==> src/rtl/opcode_table.sv <==
// opcode_table: small associative key table driven by a command/response
// handshake. Every scanning command walks all DEPTH entries one per cycle,
// so latency is fixed regardless of where (or whether) a key is found.
module opcode_table #(
    parameter int WIDTH = 11,
    parameter int DEPTH = 8
) (
    input  logic                     clk,
    input  logic                     reset,
    input  logic                     cmd_valid,
    output logic                     cmd_ready,
    input  logic [1:0]               cmd_op,
    input  logic [WIDTH-1:0]         cmd_key,
    output logic                     resp_valid,
    output logic [1:0]               resp_status,
    output logic [$clog2(DEPTH)-1:0] resp_index,
    output logic [$clog2(DEPTH):0]   count,
    output logic                     full
);

    localparam int IDX_W = $clog2(DEPTH);
    localparam int CNT_W = IDX_W + 1;

    localparam logic [1:0] OP_INSERT = 2'b00;
    localparam logic [1:0] OP_DELETE = 2'b01;
    localparam logic [1:0] OP_CLEAR  = 2'b10;
    localparam logic [1:0] OP_LOOKUP = 2'b11;

    localparam logic [1:0] ST_OK       = 2'b00;
    localparam logic [1:0] ST_DUP      = 2'b01;
    localparam logic [1:0] ST_FULL     = 2'b10;
    localparam logic [1:0] ST_NOTFOUND = 2'b11;

    typedef enum logic [1:0] {
        IDLE = 2'b00,
        SCAN = 2'b01,
        RESP = 2'b10
    } state_t;

    state_t             state_r;
    logic [1:0]         op_r;
    logic [WIDTH-1:0]   key_r;
    logic [IDX_W-1:0]   scan_idx_r;
    logic               match_found_r;
    logic [IDX_W-1:0]   match_idx_r;
    logic               free_found_r;
    logic [IDX_W-1:0]   free_idx_r;
    logic [WIDTH-1:0]   key_mem_r [DEPTH];
    logic [DEPTH-1:0]   valid_r;
    logic [CNT_W-1:0]   count_r;
    logic               full_r;
    logic               resp_valid_r;
    logic [1:0]         resp_status_r;
    logic [IDX_W-1:0]   resp_index_r;

    logic               hit_s;
    logic               free_s;
    logic               last_s;
    logic               match_found_s;
    logic [IDX_W-1:0]   match_idx_s;
    logic               free_found_s;
    logic [IDX_W-1:0]   free_idx_s;

    // Ready is withheld while reset is asserted so no command can slip in.
    assign cmd_ready   = (state_r == IDLE) && !reset;
    assign resp_valid  = resp_valid_r;
    assign resp_status = resp_status_r;
    assign resp_index  = resp_index_r;
    assign count       = count_r;
    assign full        = full_r;

    // Examine the current scan entry and fold it into the lowest-match / lowest-free trackers.
    always_comb begin
        hit_s  = valid_r[scan_idx_r] && (key_mem_r[scan_idx_r] == key_r);
        free_s = !valid_r[scan_idx_r];
        last_s = (scan_idx_r == IDX_W'(DEPTH - 1));
        if (match_found_r) begin
            match_found_s = 1'b1;
            match_idx_s   = match_idx_r;
        end else begin
            match_found_s = hit_s;
            match_idx_s   = scan_idx_r;
        end
        if (free_found_r) begin
            free_found_s = 1'b1;
            free_idx_s   = free_idx_r;
        end else begin
            free_found_s = free_s;
            free_idx_s   = scan_idx_r;
        end
    end

    // Control FSM, table storage and registered response; all table changes land on entry to RESP.
    always_ff @(posedge clk) begin
        if (reset) begin
            state_r       <= IDLE;
            op_r          <= 2'b00;
            key_r         <= '0;
            scan_idx_r    <= '0;
            match_found_r <= 1'b0;
            match_idx_r   <= '0;
            free_found_r  <= 1'b0;
            free_idx_r    <= '0;
            valid_r       <= '0;
            count_r       <= '0;
            full_r        <= 1'b0;
            resp_valid_r  <= 1'b0;
            resp_status_r <= ST_OK;
            resp_index_r  <= '0;
        end else begin
            case (state_r)
                IDLE: begin
                    resp_valid_r <= 1'b0;
                    if (cmd_valid) begin
                        op_r          <= cmd_op;
                        key_r         <= cmd_key;
                        scan_idx_r    <= '0;
                        match_found_r <= 1'b0;
                        free_found_r  <= 1'b0;
                        if (cmd_op == OP_CLEAR) begin
                            // Keys are left in place; dropping the valid bits empties the table.
                            valid_r       <= '0;
                            count_r       <= '0;
                            full_r        <= 1'b0;
                            resp_valid_r  <= 1'b1;
                            resp_status_r <= ST_OK;
                            resp_index_r  <= '0;
                            state_r       <= RESP;
                        end else begin
                            state_r <= SCAN;
                        end
                    end else begin
                        state_r <= IDLE;
                    end
                end

                SCAN: begin
                    match_found_r <= match_found_s;
                    match_idx_r   <= match_idx_s;
                    free_found_r  <= free_found_s;
                    free_idx_r    <= free_idx_s;
                    if (!last_s) begin
                        scan_idx_r <= scan_idx_r + IDX_W'(1);
                    end else begin
                        scan_idx_r   <= '0;
                        state_r      <= RESP;
                        resp_valid_r <= 1'b1;
                        case (op_r)
                            OP_INSERT: begin
                                if (match_found_s) begin
                                    resp_status_r <= ST_DUP;
                                    resp_index_r  <= match_idx_s;
                                end else if (free_found_s) begin
                                    key_mem_r[free_idx_s] <= key_r;
                                    valid_r[free_idx_s]   <= 1'b1;
                                    count_r               <= count_r + CNT_W'(1);
                                    full_r                <= ((count_r + CNT_W'(1)) == CNT_W'(DEPTH));
                                    resp_status_r         <= ST_OK;
                                    resp_index_r          <= free_idx_s;
                                end else begin
                                    resp_status_r <= ST_FULL;
                                    resp_index_r  <= '0;
                                end
                            end
                            OP_DELETE: begin
                                if (match_found_s) begin
                                    valid_r[match_idx_s] <= 1'b0;
                                    count_r              <= count_r - CNT_W'(1);
                                    full_r               <= 1'b0;
                                    resp_status_r        <= ST_OK;
                                    resp_index_r         <= match_idx_s;
                                end else begin
                                    resp_status_r <= ST_NOTFOUND;
                                    resp_index_r  <= '0;
                                end
                            end
                            OP_LOOKUP: begin
                                if (match_found_s) begin
                                    resp_status_r <= ST_OK;
                                    resp_index_r  <= match_idx_s;
                                end else begin
                                    resp_status_r <= ST_NOTFOUND;
                                    resp_index_r  <= '0;
                                end
                            end
                            default: begin
                                // CLEAR never scans; answer benignly if it ever does.
                                resp_status_r <= ST_OK;
                                resp_index_r  <= '0;
                            end
                        endcase
                    end
                end

                RESP: begin
                    resp_valid_r <= 1'b0;
                    state_r      <= IDLE;
                end

                default: begin
                    resp_valid_r <= 1'b0;
                    state_r      <= IDLE;
                end
            endcase
        end
    end

endmodule

==> config.mk <==
export PLATFORM = asap7
export DESIGN_NAME = opcode_table
export DESIGN_NICKNAME = d
export VERILOG_FILES = /design/src/rtl/opcode_table.sv
export SDC_FILE = /design/constraint.sdc
export NUM_CORES = 1
export LEC_CHECK = 0
export ABC_AREA = 1
export BUFFER_PORTS_ARGS = -buffer_cell BUFx4_ASAP7_75t_R
export CAP_MARGIN = 10
export CORE_ASPECT_RATIO = 0.75
export CORE_MARGIN = 1
export CORE_UTILIZATION = 50
export CORNER = BC
export DETAILED_ROUTE_END_ITERATION = 12
export PLACE_DENSITY_LB_ADDON = 0.1
export REMOVE_ABC_BUFFERS = 1
export SLEW_MARGIN = 20
export SYNTH_ARGS = -nofsm -noshare
export SYNTH_HDL_FRONTEND = slang
export SYNTH_SLANG_ARGS = --single-unit
==> constraint.sdc <==
# times in ps, capacitances in fF
create_clock -name clk -period 290 [get_ports clk]
set_input_delay 58 -clock clk [delete_from_list [all_inputs] [get_ports clk]]
set_output_delay 58 -clock clk [all_outputs]
set_load 3 [all_outputs]
==> out/metrics.cfg <==
[cells_and_area]
layout.nets = 1317
instances_no_fill = 1419
antenna_cells = 0
fillCellCount = 1495
drive_gt1_frac = 0.234
area_growth_pct = 17.2

[run]
maxCapViolCount = 0

[setup_path]
r2r_end = key_mem_r[5][3]
critPathKind = flop to flop
critical_path_peak_fanout = 11
cp_num_buf_inv = 5
ff2ff_path_depth = 18
cp_data_required_time_ps = 343
slowest_stage = DFFHQNx2
crit_top_cell = NOR2x1
cp_cell_sequence = BUFx6f, BUFx12f, NOR2x1, INVx1, AOI21x1, OAI21x1, AOI21x1, NOR2x1, NOR2x1, NAND2x1, NOR2x1, AOI21x1, NAND2x2, NOR3x2, INVx4, BUFx12f, OAI21x1, NAND2x1
crit_path_max_incr_delay_ps = 54
path_depth = 18
start_kind = flop
arrival_ps = 377
rrSetupSlack_ps = -34
end_kind = flop
crit_end = key_mem_r[5][3]
crit_family = simple AND/OR/NAND/NOR gates

[sta]
skew_ps = 4.53
slew_viol_final = 0
finalSetupViolCount = 101
hold_viol = 0
worstMarginPinSlew_ps = 96.1
rsz0062_at_grt = true
worst_slack_ps = -34.1
holdWs_ps = 14.3
fin_crit_ps = 324
clock.fmax_ghz = 3.09
slew_headroom = 0.700
final.period_utilization = 1.12

[place]
port_buffers = 27
hpwl_mm = 2.36
globalplace.congestion = 0.590
dp_cells = 1371

[global_routing]
grt.total_usage = 0.116
first_global_vias = 8837
grt_pass1_wl_mm = 4.94
gr-total-overflow = 0
grt_max_degree = 31

[synth]
ys_warn_count = 1
synth_area_per_cell_um2 = 0.119
syn_inst = 1173
syn_area_um2 = 139
ys_seq_elements = 135
synth-seq-area-share = 0.282
synth_cell_types = 29

[drt]
post_drt_wl_per_cell_um = 2.28
vias_per_cell = 7.19
postRouteAntennaNets = 0
drc = 0
wirelength_mm = 3.24
dr.first_iter.drc_count = 129
vias = 10200
firstDrtPassIters = 6

[clock_network]
htreeDepth = 4
ctsRootBufferMaster = BUFx4
numClockSinks = 135
clk_pin_slew_ps = 13
ctsHoldBuffers = 0
cts_buffers = 17
insertion_delay_ps = 64
cts_tree = done
clk_path_buf_depth = 2

[die]
rows = 53
start_util = 0.507
die_y_um = 16.5
die_area_um2 = 350
core-area_um2 = 275
die_w_um = 21.3
io_pins = 28

[power]
power_leakage_nw = 121
power.density_nw_per_um2 = 11900
peakVddDrop_v = 0.00488

[outcome]
violations = negative setup slack
status = complete, but fails checks

[hold_path]
hp-class = primary input to flop

-- per-layer routing --
layer / track usage / wire length [um]
M5: 0.0169 / 45
M2: 0.313 / 1430
M3: 0.213 / 1450
M4: 0.0228 / 308
M6: 0 / 0
M7: 0 / 0
-- worst min-delay path by stage --
stage,slack [ps],end,from,depth (start not counted)
2_1_floorplan,41,key_mem_r[0][1],key_mem_r[0][1],3
3_3_place_gp,41,key_mem_r[4][1],key_mem_r[4][1],3
3_5_place_dp,42,key_mem_r[4][1],key_mem_r[4][1],3
4_1_cts,13,key_r[7],cmd_key[7],2
5_1_grt,11,key_r[10],cmd_key[10],2
6_report,14,key_r[9],cmd_key[9],2
-- cell usage in the layout (no fill, tap or decap), drive strengths merged, types with 3 or more instances in the layout --
master,Yosys,routed
AND2,20,20
AND3,15,15
AO21,28,28
AOI21,83,83
AOI221,8,8
BUF,82,218
DFFHQN,135,135
INV,185,189
NAND2,192,192
NAND3,109,109
NOR2,88,88
NOR3,4,4
OA21,39,39
OA211,11,11
OAI21,166,166
XOR2,3,3
-- area by class of cell --
cell class | instances | area, um2 | area share
multi-input combinational | 771 | 85.6 | 0.524
sequential | 135 | 39.4 | 0.241
timing repair buffer | 190 | 21.3 | 0.130
inverter | 185 | 8.24 | 0.0504
clock buffer | 28 | 5.47 | 0.0335
tap | 106 | 3.09 | 0.0189
clock inverter | 3 | 0.248 | 0.00152
timing repair inverter | 1 | 0.0583 | 0.000357
-- worst register-to-register path, stage delays in order, from the launching register on --
cell and delay, ps:
DFFHQNx2 54, BUFx6f 21, BUFx12f 18, NOR2x1 18, INVx1 9, AOI21x1 13, OAI21x1 13, AOI21x1 11
NOR2x1 13, NOR2x1 10, NAND2x1 9, NOR2x1 12, AOI21x1 13, NAND2x2 16, NOR3x2 20, INVx4 20
BUFx12f 20, OAI21x1 19, NAND2x1 10
-- synthesized netlist by cell type --
| library cell | count | share of area |
|---|---|---|
| DFFHQNx1 | 135 | 0.28 |
| AND3x1 | 15 | 0.0094 |
| OA22x2 | 1 | 0.0010 |
| AOI221x1 | 8 | 0.012 |
| AND4x1 | 1 | 0.00073 |
| INVx3 | 1 | 0.00052 |
| BUFx4 | 1 | 0.00073 |
| NOR3x1 | 3 | 0.0035 |
| INVx1 | 181 | 0.057 |
| OAI21x1 | 166 | 0.14 |
| NOR2x1 | 88 | 0.055 |
| NAND2x2 | 1 | 0.0010 |
| NAND3x1 | 109 | 0.13 |
| AO32x1 | 1 | 0.00084 |
| OA211x2 | 11 | 0.0092 |
| BUFx6f | 1 | 0.0010 |
| BUFx4f | 3 | 0.0025 |
| BUFx3 | 16 | 0.010 |
| AO21x1 | 28 | 0.018 |
| NOR3x2 | 1 | 0.0021 |
| XOR2x2 | 3 | 0.0035 |
| NAND2x1 | 191 | 0.12 |
| INVx2 | 2 | 0.00084 |
| AND2x2 | 20 | 0.013 |
| INVx4 | 1 | 0.00063 |
| OA21x2 | 39 | 0.029 |
| AOI21x1 | 83 | 0.069 |
| AOI211x1 | 2 | 0.0025 |
| BUFx2 | 61 | 0.032 |
-- state kept, by name, indices dropped and copies added (netlist names), named ones only --
register	cells
valid_r	8
scan_idx_r	3
op_r	2
free_found_r	1
free_idx_r	3
full	1
state_r	1
match_idx_r	3
key_mem_r	88
resp_valid	1
resp_index	3
match_found_r	1
resp_status	2
count	4
key_r	11
-- repair_timing --
item,4_1_cts,5_1_grt
setup buffers,4,10
pin swaps,11,3
resized for setup,30,8
cloned,3,0
setup endpoints to repair,101,106
-- through the flow --
stage / utilization / setup WS, ps / total power, mW / TNS [ps] / cell area, um2
after floorplan: - / -596 / 1.01 / -58499 / 133
after global placement: 0.560 / -28.0 / 1.13 / -2495 / 154
after detailed placement: 0.560 / -30.1 / 1.13 / -2786 / 154
after CTS: 0.589 / -25.9 / 1.94 / -2289 / 162
after global routing: 0.594 / -44.7 / 1.98 / -4024 / 163
final: 0.594 / -34.1 / 1.94 / -2865 / 163
-- cell families (layout without fill, tap and decap cells) --
| family | after synthesis | count (layout) | share of synthesized area |
|---|---|---|---|
| compound gates | 339 | 339 | 0.280 |
| xor+xnor | 3 | 3 | 0.00345 |
| buf+inv | 267 | 407 | 0.105 |
| flops | 135 | 135 | 0.282 |
| simple gates | 429 | 429 | 0.330 |
-- report_power, final --
part | leakage, nW | switching, mW | internal, mW
clock | 5.33 | 0.297 | 0.526
combinational | 93.4 | 0.228 | 0.139
sequential | 22.3 | 0.0188 | 0.730
No activity file was read; power rests on OpenSTA's default activity.
